## src/rtl/uart_pkg.sv

```systemverilog
// Shared UART constants and helpers: idle level, default oversampling,
// prescaler divisor calculation and the majority-vote window.
package uart_pkg;

  localparam logic        UART_IDLE_LVL    = 1'b1;
  localparam int unsigned UART_DEFAULT_OVS = 16;

  // Rounded clocks per oversample tick; a result of 0 is rejected at elaboration.
  function automatic int unsigned calc_div(int unsigned clk_freq, int unsigned baud,
                                           int unsigned ovs);
    int unsigned den;
    den = baud * ovs;
    return (clk_freq + den / 2) / den;
  endfunction

  // Vote window is centred on the mid-bit oversample: OVS/2-2 .. OVS/2.
  function automatic int unsigned vote_first(int unsigned ovs);
    return ovs / 2 - 2;
  endfunction

  function automatic int unsigned vote_last(int unsigned ovs);
    return ovs / 2;
  endfunction

  function automatic logic maj3(logic a, logic b, logic c);
    return (a & b) | (a & c) | (b & c);
  endfunction

endpackage

```

## src/rtl/sync_2ff.sv

```systemverilog
// Two-flop synchroniser for a single asynchronous input, with a configurable
// reset level so the chain powers up at the line's idle state.
module sync_2ff #(
  parameter logic RESET_VAL = 1'b1
) (
  input  logic clk_i,
  input  logic rst_i,
  input  logic d_i,
  output logic q_o
);

  logic [1:0] sync_q;
  logic [1:0] sync_d;

  always_comb begin
    sync_d = {sync_q[0], d_i};
  end

  always_ff @(posedge clk_i or posedge rst_i) begin
    if (rst_i) begin
      sync_q <= {2{RESET_VAL}};
    end else begin
      sync_q <= sync_d;
    end
  end

  assign q_o = sync_q[1];

endmodule

```

## src/rtl/uart_rx_sampler.sv

```systemverilog
// UART receive front end: synchronises RXD, times oversample ticks, majority-votes
// three mid-bit samples and hands the result to the framing FSM with a strobe.
module uart_rx_sampler
  import uart_pkg::*;
#(
  parameter int unsigned CLK_FREQ = 50_000_000,
  parameter int unsigned BAUD     = 115_200,
  parameter int unsigned OVS      = UART_DEFAULT_OVS
) (
  input  logic CLK,
  input  logic RST,
  input  logic RXD,
  input  logic RXCT_R,
  output logic RXD_RG,
  output logic RX_CE,
  output logic OS_TICK
);

  localparam int unsigned DIV = calc_div(CLK_FREQ, BAUD, OVS);
  localparam int unsigned PW  = (DIV > 1) ? $clog2(DIV) : 1;
  localparam int unsigned OW  = $clog2(OVS);

  localparam logic [PW-1:0] PRESC_MAX  = PW'(DIV - 1);
  localparam logic [OW-1:0] OS_MAX     = OW'(OVS - 1);
  localparam logic [OW-1:0] VOTE_FIRST = OW'(vote_first(OVS));
  localparam logic [OW-1:0] VOTE_LAST  = OW'(vote_last(OVS));

  if (DIV < 1) begin : g_bad_div
    $error("uart_rx_sampler: CLK_FREQ/(BAUD*OVS) rounds to zero");
  end
  if ((OVS < 8) || (OVS % 2 != 0)) begin : g_bad_ovs
    $error("uart_rx_sampler: OVS must be even and at least 8");
  end

  logic          rxd_s;
  logic [PW-1:0] presc_q, presc_d;
  logic [OW-1:0] os_cnt_q, os_cnt_d;
  logic [2:0]    vote_q, vote_d;
  logic          rxd_rg_q, rxd_rg_d;
  logic          rx_ce_q, rx_ce_d;
  logic          os_tick;

  sync_2ff #(
    .RESET_VAL(UART_IDLE_LVL)
  ) u_sync_rxd (
    .clk_i(CLK),
    .rst_i(RST),
    .d_i  (RXD),
    .q_o  (rxd_s)
  );

  // Gating by RXCT_R means a hold-to-run transition never sees a stale tick.
  assign os_tick = ~RST & ~RXCT_R & (presc_q == PRESC_MAX);

  always_comb begin
    presc_d  = presc_q;
    os_cnt_d = os_cnt_q;
    vote_d   = vote_q;
    rxd_rg_d = rxd_rg_q;
    rx_ce_d  = 1'b0;
    if (RXCT_R) begin
      presc_d  = '0;
      os_cnt_d = '0;
      rxd_rg_d = rxd_s;
    end else begin
      presc_d = os_tick ? '0 : presc_q + 1'b1;
      if (os_tick) begin
        os_cnt_d = (os_cnt_q == OS_MAX) ? '0 : os_cnt_q + 1'b1;
        if ((os_cnt_q >= VOTE_FIRST) && (os_cnt_q <= VOTE_LAST)) begin
          vote_d = {vote_q[1:0], rxd_s};
        end
        // Third sample joins the vote directly rather than waiting a cycle.
        if (os_cnt_q == VOTE_LAST) begin
          rx_ce_d  = 1'b1;
          rxd_rg_d = maj3(vote_q[1], vote_q[0], rxd_s);
        end
      end
    end
  end

  always_ff @(posedge CLK or posedge RST) begin
    if (RST) begin
      presc_q  <= '0;
      os_cnt_q <= '0;
      vote_q   <= {3{UART_IDLE_LVL}};
      rxd_rg_q <= UART_IDLE_LVL;
      rx_ce_q  <= 1'b0;
    end else begin
      presc_q  <= presc_d;
      os_cnt_q <= os_cnt_d;
      vote_q   <= vote_d;
      rxd_rg_q <= rxd_rg_d;
      rx_ce_q  <= rx_ce_d;
    end
  end

  assign RXD_RG  = rxd_rg_q;
  assign RX_CE   = rx_ce_q;
  assign OS_TICK = os_tick;

endmodule

```

## config.mk

```make
export PLATFORM = ihp-sg13g2
export DESIGN_NAME = uart_rx_sampler
export DESIGN_NICKNAME = d
export VERILOG_FILES = /design/src/rtl/uart_pkg.sv /design/src/rtl/sync_2ff.sv /design/src/rtl/uart_rx_sampler.sv
export SDC_FILE = /design/constraint.sdc
export NUM_CORES = 1
export LEC_CHECK = 0
export CAP_MARGIN = 20
export CORE_AREA = 20 20 83 86
export CTS_BUF_LIST = sg13g2_buf_16
export DETAILED_ROUTE_END_ITERATION = 10
export DIE_AREA = 0 0 103 106
export DONT_BUFFER_PORTS = 1
export GPL_ROUTABILITY_DRIVEN = 0
export PLACE_DENSITY_LB_ADDON = 0.12
export REMOVE_ABC_BUFFERS = 1
export SLEW_MARGIN = 15
export SYNTH_ARGS = -nofsm -noshare
export SYNTH_HDL_FRONTEND = slang
export SYNTH_HIERARCHICAL = 1
export SYNTH_SLANG_ARGS = --single-unit
```

## constraint.sdc

```tcl
create_clock -name CLK -period 1.46 [get_ports CLK]
set_clock_uncertainty 0.1 [all_clocks]
set_input_delay 0.146 -clock CLK [delete_from_list [all_inputs] [get_ports CLK]]
set_output_delay 0.146 -clock CLK [all_outputs]
set_load 0.1 [all_outputs]
```

==> impl_metrics.yaml, run 1 <==
power_and_ir_drop:
  p_clk_share_pct: 51.1
  internal_power_mw: 1.080
  comb_power_share_pct: 3.0
  peakVddDrop_uv: 10780
  seqPwrFrac_pct: 45.9
  power.switching_mw: 0.1749
  p_per_area_mw_per_mm2: 794.8
  power_mw: 1.255
  power_switching_share_pct: 13.94
  leakagePower_nw: 147.2
grt:
  track_usage_pct: 2.726
  grt_max_degree: 9
  grt-ovfl-total: 0
  antenna_found_initial: 0
  grt_pass1_vias: 509
  grt_pass1_wl_um: 3016
worst_hold_path:
  hp-start: "RXCT_R"
  hold_path.class: "input port to flip-flop"
routing:
  wl_metal3_um: 793
  wire_per_inst_um: 20.95
  highest_layer: "Metal4"
  drt_pre_antenna_iters: 2
  vias: 495
  wl_metal4_um: 2
  viasPerCell: 5.964
  first_iter_violations: 20
  metal2Wirelength_um: 942
  route.detailed.drc: 0
  ant_nets: 0
  routed_wirelength_um: 1739
floorplan:
  core_mm2: 0.003774
  boundaryPins: 7
  die-width_um: 103
  die_height_um: 106
  tap_cells: 0
  initial_core_util_pct: 34.18
  core.rowCount: 16
  die-area_mm2: 0.01092
yosys:
  synth_ff_type: "dfrbpq_1"
  yosysUniqueCellTypes: 22
  synthTopCellsByArea: "dfrbpq_1 (57%), nor2_1 (5.1%), nand3_1 (3.5%)"
  ys_seq_area_share_pct: 56.96
  synth_area_leader_cell: "dfrbpq_1"
  synth_top_area_share_pct: 56.96
  syn_area_per_cell_um2: 17.92
  synthCells: 72
  synth-seq-cells: 15
  netlist_area_mm2: 0.001290
  yosys_warnings: 4
layout:
  design_area_mm2: 0.001579
  drive_gt1_share_pct: 14.46
  fin_cells: 83
  area_growth_syn_to_layout_pct: 22.36
  nNetsFinal: 88
  n_antenna_cell: 0
clocking:
  clockBufferDepth: 2
  clk_latency_ns: 0.13
  cts_made_buffers: 5
  clock_sinks: 15
  clockRootBuffer: "buf_16"
  ctsHtreeMaxLevel: 2
  cts_setup_buffers: 0
  clk_pin_slew_ns: 0.02
  cts_tree: "built"
  cts_resized: 0
critical_path:
  critPathKind: "flip-flop to output port"
  arrival_ns: 1.07
  path_cells: "and3_1, nand3_1, inv_1, buf_2"
  cp_slowest_cell: "dfrbpq_1"
  required_ns: 1.21
  cpPeakStageDelay_ns: 0.24
  crit_path_end_kind: "output port"
  crit_buf_inv: 2
  path_delay_family: "simple AND/OR/NAND/NOR gates"
  cp-startpoint: "presc_q[1]"
  rr_startpoint: "presc_q[1]"
  path_max_fanout: 7
  start_kind: "flip-flop"
outcome:
  status: "finished, final reports clean"
placement:
  dp.final_hpwl_um: 1267
  dpl_cell_area_mm2: 0.001314
  place_ws_ns: 0.2738
  dp.cells: 75
  portBuffers: 0
sta:
  layout_setup_ws_ns: 0.1477
  slew_headroom_pct: 83.39
  setup_violations: 0
  rsz0062_at_grt: "false"
  fin_crit_ns: 1.312
  fmax_mhz: 762.0
  fin_crit_sh_pct: 89.88
  hold_viol: 0
  setup_tns_ns: 0
  drv_slew: 0
  tightest_slew_ns: 0.4165
  drv_fanout: 0
job:
  drv_cap: 0
[synth_stat cells, drive strengths merged (3+ instances only)]
| master | instances |
|---|---|
| a21oi | 5 |
| and2 | 3 |
| dfrbpq | 15 |
| inv | 9 |
| nand2 | 4 |
| nand3 | 5 |
| nor2 | 9 |
| nor3 | 3 |
| xnor2 | 3 |
| xor2 | 3 |
[path summary, 6_finish.rpt]
| check | cells past startpoint | slack, ns | endpoint |
|---|---|---|---|
| worst max-delay path | 4 | 0.15 | OS_TICK |
| worst min-delay path | 2 | 0.03 | RXD_RG |
| worst max register to register | 4 | 0.28 | vote_q[1] |
| worst min register to register | 0 | 0.09 | u_sync_rxd/sync_q[1] |
| max in group asynchronous | 2 | 0.81 | os_cnt_q[1] |
| min in group asynchronous | 1 | 0.05 | u_sync_rxd/sync_q[1] |
[registers in the layout, summed over array words and instances (netlist names)]
register,flops
presc_q,5
os_cnt_q,4
u_sync_rxd/sync_q,2
vote_q,2
RXD_RG,1
RX_CE,1
[layer usage]
metal | up-vias | track usage, %
Metal5 | - | 0
Metal2 | 218 | 7.356
Metal1 | 275 | -
Metal3 | 2 | 4.049
Metal4 | 0 | 0
[cell type report]
cell class	instances	area, µm²
inverters	9	54.43
flip-flops and latches	15	734.8
clock inverters	1	5.443
repair buffers	6	63.50
fillers	235	2195
multi-input cells	47	493.5
clock buffers	5	226.8
[metrics by stage]
stage          util [%]  hold slack [ns]
2_1_floorplan         -          0.08358
3_3_place_gp      34.81          0.08514
3_5_place_dp      34.81          0.08422
4_1_cts           41.83          0.02725
5_1_grt           41.83          0.02882
6_report          41.83          0.03240
[logic make-up after synthesis]
logic type,share of synthesized area [%]
AND/OR/NAND/NOR,23.35
flip-flops,56.96
buffers and inverters,4.782
AO/OA/AOI/OAI,5.345
XOR/XNOR,6.751
multiplexers,2.813
[power groups by stage]
stage,Clock [mW],Sequential (mW),Combinational [mW]
after floorplan,0,0.578,0.0263
after global placement,0,0.579,0.0330
after detailed placement,0,0.580,0.0323
after CTS,0.652,0.576,0.0376
after global routing,0.671,0.577,0.0414
final,0.641,0.576,0.0371
[repair_timing]
action,CTS,global route
hold endpoints to repair,9,0
hold buffers,2,0
endpoints found under the setup margin,0,0
[placed cells by master (no fill, tap or decap), drive strengths merged]
master	count
a21oi	5
and2	3
and3	1
and4	1
buf	9
dfrbpq	15
dlygate4sd3	2
inv	10
mux2	2
nand2	4
nand2b	1
nand3	5
nand4	2
nor2	9
nor3	3
nor4	1
o21ai	2
or4	2
xnor2	3
xor2	3
Note: power is estimated with default switching activity, not from simulation.
==> run 2, diff against run 1 <==
--- a/config.mk
+++ b/config.mk
@@ -5,6 +5,7 @@
 export SDC_FILE = /design/constraint.sdc
 export NUM_CORES = 1
 export LEC_CHECK = 0
+export ABC_AREA = 1
 export CAP_MARGIN = 20
 export CORE_AREA = 20 20 83 86
 export CTS_BUF_LIST = sg13g2_buf_16
==> constraint.sdc (replaced) <==
create_clock -name CLK -period 1.1 [get_ports CLK]
set_clock_uncertainty 0.1 [all_clocks]
set_input_delay 0.11 -clock CLK [delete_from_list [all_inputs] [get_ports CLK]]
set_output_delay 0.11 -clock CLK [all_outputs]
set_load 0.1 [all_outputs]
==> impl_metrics.yaml, run 2 <==
grt:
  metal2_usage_pct: 7.310
  grt_max_degree: 9
  gr-max-usage-layer: "Metal2"
  track_usage_pct: 3.150
  antenna_found_initial: 0
  grt_pass1_vias: 614
  grt-ovfl-total: 0
  use_metal4_pct: 0
  grtUsagemetal3_pct: 5.530
  grt_pass1_wl_um: 3448
critical_path:
  cpPeakStageDelay_ns: 0.20
  crit_buf_inv: 1
  r2r_slack_ns: 0.14
  path_max_fanout: 7
  critPathKind: "flip-flop to output port"
  path_cells: "nand2_2, nor2_2, and2_2, buf_8"
  start_kind: "flip-flop"
  rr_startpoint: "presc_q[1]"
  crit_path_end_kind: "output port"
  required_ns: 0.89
  cp_slowest_cell: "dfrbpq_1"
  r2r_cells: 6
  path_delay_family: "simple AND/OR/NAND/NOR gates"
  arrival_ns: 0.78
  r2r-end: "os_cnt_q[0]"
placement:
  place_ws_ns: 0.1067
  portBuffers: 0
  dp.final_hpwl_um: 1551
yosys:
  synth_comb_area_leader: "simple AND/OR/NAND/NOR gates"
  syn_area_per_cell_um2: 15.27
  synth_ff_type: "dfrbpq_1"
  synth_top_area_share_pct: 54.07
  synth_simple_gate_area_share_pct: 29.77
  synth_area_leader_cell: "dfrbpq_1"
  ys_seq_area_share_pct: 54.07
  yosys_warnings: 4
  synthMuxAreaShare_pct: 0
  yosys-top-cells-count: "nand2_1 (22), dfrbpq_1 (15), inv_1 (10), nand3_1 (8)"
  synthXorXnorAreaFrac_pct: 1.068
  yosysUniqueCellTypes: 21
  post-synth-top-count-cell: "nand2_1"
  netlist_area_mm2: 0.001359
  synthTopCellsByArea: "dfrbpq_1 (54%), nand2_1 (12%), nand3_1 (5.3%)"
  synth_compound_area_share_pct: 6.406
  synthCells: 89
  synth-seq-cells: 15
layout:
  largest_reg_flops: 5
  num-fill-cells: 237
  drive_gt1_share_pct: 18.45
  nNetsFinal: 108
  n_antenna_cell: 0
  final_cell_mix: "nand2_1 (22), dfrbpq_1 (15), inv_1 (11)"
  final_common_cell: "nand2_1"
  top_register: "presc_q"
  reg_top3: "presc_q (5), os_cnt_q (4)"
  area_growth_syn_to_layout_pct: 23.50
clocking:
  clockBufferDepth: 2
  clk_pin_slew_ns: 0.02
  cts_made_buffers: 5
  ctsHtreeMaxLevel: 2
  clockRootBuffer: "buf_16"
  clock_sinks: 15
  clk_latency_ns: 0.13
  cts_tree: "built"
floorplan:
  tap_cells: 0
  die-width_um: 103
  core.rowCount: 16
  initial_core_util_pct: 36.01
  boundaryPins: 7
  die-area_mm2: 0.01092
  core_mm2: 0.003774
  die_height_um: 106
sta:
  hold_slack_ns: 0.01160
  slew_headroom_pct: 83.39
  fin_crit_sh_pct: 89.81
  drv_slew: 0
  tightest_slew_ns: 0.4165
  hold_viol: 0
  rsz0062_at_grt: "false"
  setup_violations: 0
  drv_fanout: 0
  layout_setup_ws_ns: 0.1121
  fin_crit_ns: 0.9879
  fmax_mhz: 1012
routing:
  drt_pre_antenna_iters: 4
  viasPerCell: 5.544
  routed_wirelength_um: 2047
  wire_per_inst_um: 19.87
  vias: 571
  route.detailed.drc: 0
  ant_nets: 0
  first_iter_violations: 19
power_and_ir_drop:
  p_per_area_mw_per_mm2: 992.1
  peakVddDrop_uv: 10320
  leakagePower_nw: 140.1
  power_mw: 1.665
worst_hold_path:
  hold_path.class: "input port to asynchronous set/reset pin"
job:
  drv_cap: 0
outcome:
  status: "finished, final reports clean"
[run 2: cell count changes after synthesis, moves of 2 or more]
cell / previous run / this run
nand3_1: 5 / 8
nand4_1: 2 / 0
nand2_2: 0 / 2
nor2_2: 0 / 2
or4_1: 2 / 0
nand2_1: 4 / 22
mux2_1: 2 / 0
xor2_1: 3 / 0
nor2_1: 9 / 5
xnor2_1: 3 / 1
inv_1: 6 / 10
[run 2: layer usage]
layer / up-vias / routed length (µm)
Metal2: 250 / 1059
Metal3: 4 / 980
Metal4: 0 / 6
Metal1: 317 / -
Metal5: - / 0
[run 2: how the worst max path moves through the flow]
stage	slack [ns]	depth (start not counted)	from	endpoint
final	0.11	4	presc_q[1]	OS_TICK
after global routing	0.06	4	presc_q[1]	OS_TICK
after CTS	0.04	4	presc_q[1]	OS_TICK
after detailed placement	0.11	4	presc_q[1]	OS_TICK
after global placement	0.12	4	presc_q[1]	OS_TICK
after floorplan	-0.13	6	presc_q[0]	os_cnt_q[1]
[run 2: power by group]
part | internal, mW | switching (mW)
registers | 0.752 | 0.00532
logic | 0.0164 | 0.0305
clock network | 0.662 | 0.198
[run 2: per-stage QoR]
step	instances	utilization, %	TNS (ns)	area (µm²)
global placement	95	37.02	0	1397
CTS	103	44.42	0	1677
finish	103	44.47	0	1678
global route	103	44.47	0	1678
detailed placement	95	37.02	0	1397
floorplan	88	-	-0.7612	1335
[run 2: kinds of logic after synthesis]
family                 count (synthesis)
AND/OR/NAND/NOR                       48
buffers and inverters                 16
flip-flops                            15
AO/OA/AOI/OAI                          9
XOR/XNOR                               1
[run 2: final cells by class]
class,instances,area (µm²),share of cell area (%)
sequential,15,734.8,43.78
multi-input combinational,58,508.0,30.27
clock buffer,5,226.8,13.51
timing repair buffer,9,108.9,6.486
inverter,15,94.35,5.622
clock inverter,1,5.443,0.3243
[run 2: timing repair]
item | in CTS | in global routing
hold endpoints to repair | 2 | 0
setup buffers | 0 | 0
hold buffers | 2 | 0
gates resized for setup | 2 | 1
gates cloned | 0 | 0
endpoints found under the setup margin | 1 | 1
==> run 3, diff against run 2 <==
--- a/config.mk
+++ b/config.mk
@@ -6,12 +6,12 @@
 export NUM_CORES = 1
 export LEC_CHECK = 0
 export ABC_AREA = 1
+export BUFFER_PORTS_ARGS = -buffer_cell sg13g2_buf_2
 export CAP_MARGIN = 20
 export CORE_AREA = 20 20 83 86
 export CTS_BUF_LIST = sg13g2_buf_16
 export DETAILED_ROUTE_END_ITERATION = 10
 export DIE_AREA = 0 0 103 106
-export DONT_BUFFER_PORTS = 1
 export GPL_ROUTABILITY_DRIVEN = 0
 export PLACE_DENSITY_LB_ADDON = 0.12
 export REMOVE_ABC_BUFFERS = 1
==> impl_metrics.yaml, run 3 (same netlist as run 2, synthesis figures left out) <==
power_and_ir_drop:
  seqPwrFrac_pct: 45.4
  p_clk_share_pct: 51.5
  power.switching_mw: 0.2374
  p_per_area_mw_per_mm2: 972.3
  comb_power_share_pct: 3.1
  power_switching_share_pct: 14.21
  power_mw: 1.671
  peakVddDrop_uv: 4835
  internal_power_mw: 1.433
  leakagePower_nw: 139.5
critical_path:
  path_max_fanout: 5
  start_kind: "flip-flop"
  critPathKind: "flip-flop to output port"
  r2r-end: "vote_q[0]"
  cp_slowest_cell: "dfrbpq_1"
  rr_startpoint: "presc_q[0]"
  required_ns: 0.89
  r2r_slack_ns: 0.09
  arrival_ns: 0.80
  path_cells: "inv_4, nand2_2, nor2_2, and2_2, buf_8"
  cpPeakStageDelay_ns: 0.22
  r2r_cells: 8
  crit_path_end_kind: "output port"
grt:
  grtUsagemetal3_pct: 4.773
  grt_max_degree: 9
  antenna_found_initial: 0
  track_usage_pct: 3.227
  gr-max-usage-layer: "Metal2"
  use_metal4_pct: 0
  metal2_usage_pct: 8.736
  grt-ovfl-total: 0
  grt_pass1_wl_um: 3463
  grt_pass1_vias: 595
clocking:
  ctsHtreeMaxLevel: 2
  clockRootBuffer: "buf_16"
  cts_made_buffers: 5
  clockBufferDepth: 2
  clk_latency_ns: 0.13
  clk_pin_slew_ns: 0.02
  cts_tree: "built"
  clock_sinks: 15
sta:
  setup_violations: 0
  hold_viol: 0
  fin_crit_sh_pct: 91.82
  tightest_slew_ns: 0.2153
  hold_slack_ns: 0.09505
  fin_crit_ns: 1.010
  slew_headroom_pct: 91.41
  drv_slew: 0
  fmax_mhz: 990.1
  drv_fanout: 0
routing:
  viasPerCell: 5.430
  drt_pre_antenna_iters: 4
  first_iter_violations: 40
  route.detailed.drc: 0
  vias: 581
  wire_per_inst_um: 19.06
  ant_nets: 0
  routed_wirelength_um: 2039
layout:
  drive_gt1_share_pct: 23.36
  n_antenna_cell: 0
  fin_cells: 107
  final_cell_mix: "nand2_1 (22), dfrbpq_1 (15), inv_1 (11)"
  nNetsFinal: 112
  top_register: "presc_q"
  design_area_mm2: 0.001718
  largest_reg_flops: 5
  reg_top3: "presc_q (5), os_cnt_q (4)"
  area_growth_syn_to_layout_pct: 26.44
  final_common_cell: "nand2_1"
worst_hold_path:
  hold_path.class: "input port to asynchronous set/reset pin"
floorplan:
  core.rowCount: 16
  initial_core_util_pct: 36.01
  die-area_mm2: 0.01092
  tap_cells: 0
  core_mm2: 0.003774
  die_height_um: 106
  boundaryPins: 7
  die-width_um: 103
job:
  drv_cap: 0
placement:
  dpl_cell_area_mm2: 0.001442
  dp.cells: 97
  portBuffers: 6
  dp.final_hpwl_um: 1501
outcome:
  status: "finished, final reports clean"
## run 3: area by class of cell
| class | count | area [µm²] |
|---|---|---|
| inverters | 15 | 94.35 |
| fillers | 230 | 2056 |
| multi-input cells | 58 | 508.0 |
| clock inverters | 1 | 5.443 |
| clock buffers | 5 | 226.8 |
| repair buffers | 13 | 148.8 |
| flip-flops and latches | 15 | 734.8 |
## run 3: critical path, delay by kind of cell (launching register included)
kind                   cells  cell delay, ns
DFF                        1            0.22
buffers and inverters      2            0.16
and+or+nand+nor            3            0.29
## run 3: layer usage
layer   part of all wire (%)  routed length [µm]
Metal2                    56                1140
Metal3                    42                 862
Metal4                   1.8                  36
Metal5                     0                   0
## run 3: worst max-delay path by stage
| stage | from | endpoint | slack [ns] | depth (start not counted) |
|---|---|---|---|---|
| floorplan | presc_q[0] | os_cnt_q[1] | -0.13 | 6 |
| global placement | presc_q[0] | os_cnt_q[3] | 0.1 | 6 |
| detailed placement | presc_q[0] | os_cnt_q[3] | 0.07 | 6 |
| CTS | presc_q[0] | OS_TICK | 0.02 | 5 |
| global route | presc_q[0] | vote_q[0] | -0.008 | 8 |
| finish | presc_q[0] | OS_TICK | 0.09 | 5 |
## run 3: power groups by stage
stage	logic (mW)	clock network [mW]	registers, mW
6_report	0.0517	0.860	0.759
5_1_grt	0.0576	0.898	0.760
4_1_cts	0.0529	0.869	0.759
3_5_place_dp	0.0504	0	0.764
3_3_place_gp	0.0510	0	0.763
2_1_floorplan	0.0312	0	0.762
## run 3: repair_timing
item | in CTS | in global routing
pin swaps | 0 | 1
hold buffers | 1 | 0
setup buffers | 0 | 3
endpoints found under the hold margin | 1 | 0
resized for setup | 1 | 0
endpoints found under the setup margin | 1 | 1
## run 3: per-stage QoR
stage          utilization [%]  setup WS, ns   TNS (ns)
4_1_cts                  44.86       0.02062          0
2_1_floorplan                -       -0.1350    -0.7612
3_3_place_gp             38.22       0.09768          0
6_report                 45.53       0.08999          0
3_5_place_dp             38.22       0.07445          0
5_1_grt                  45.53     -0.008164  -0.008164
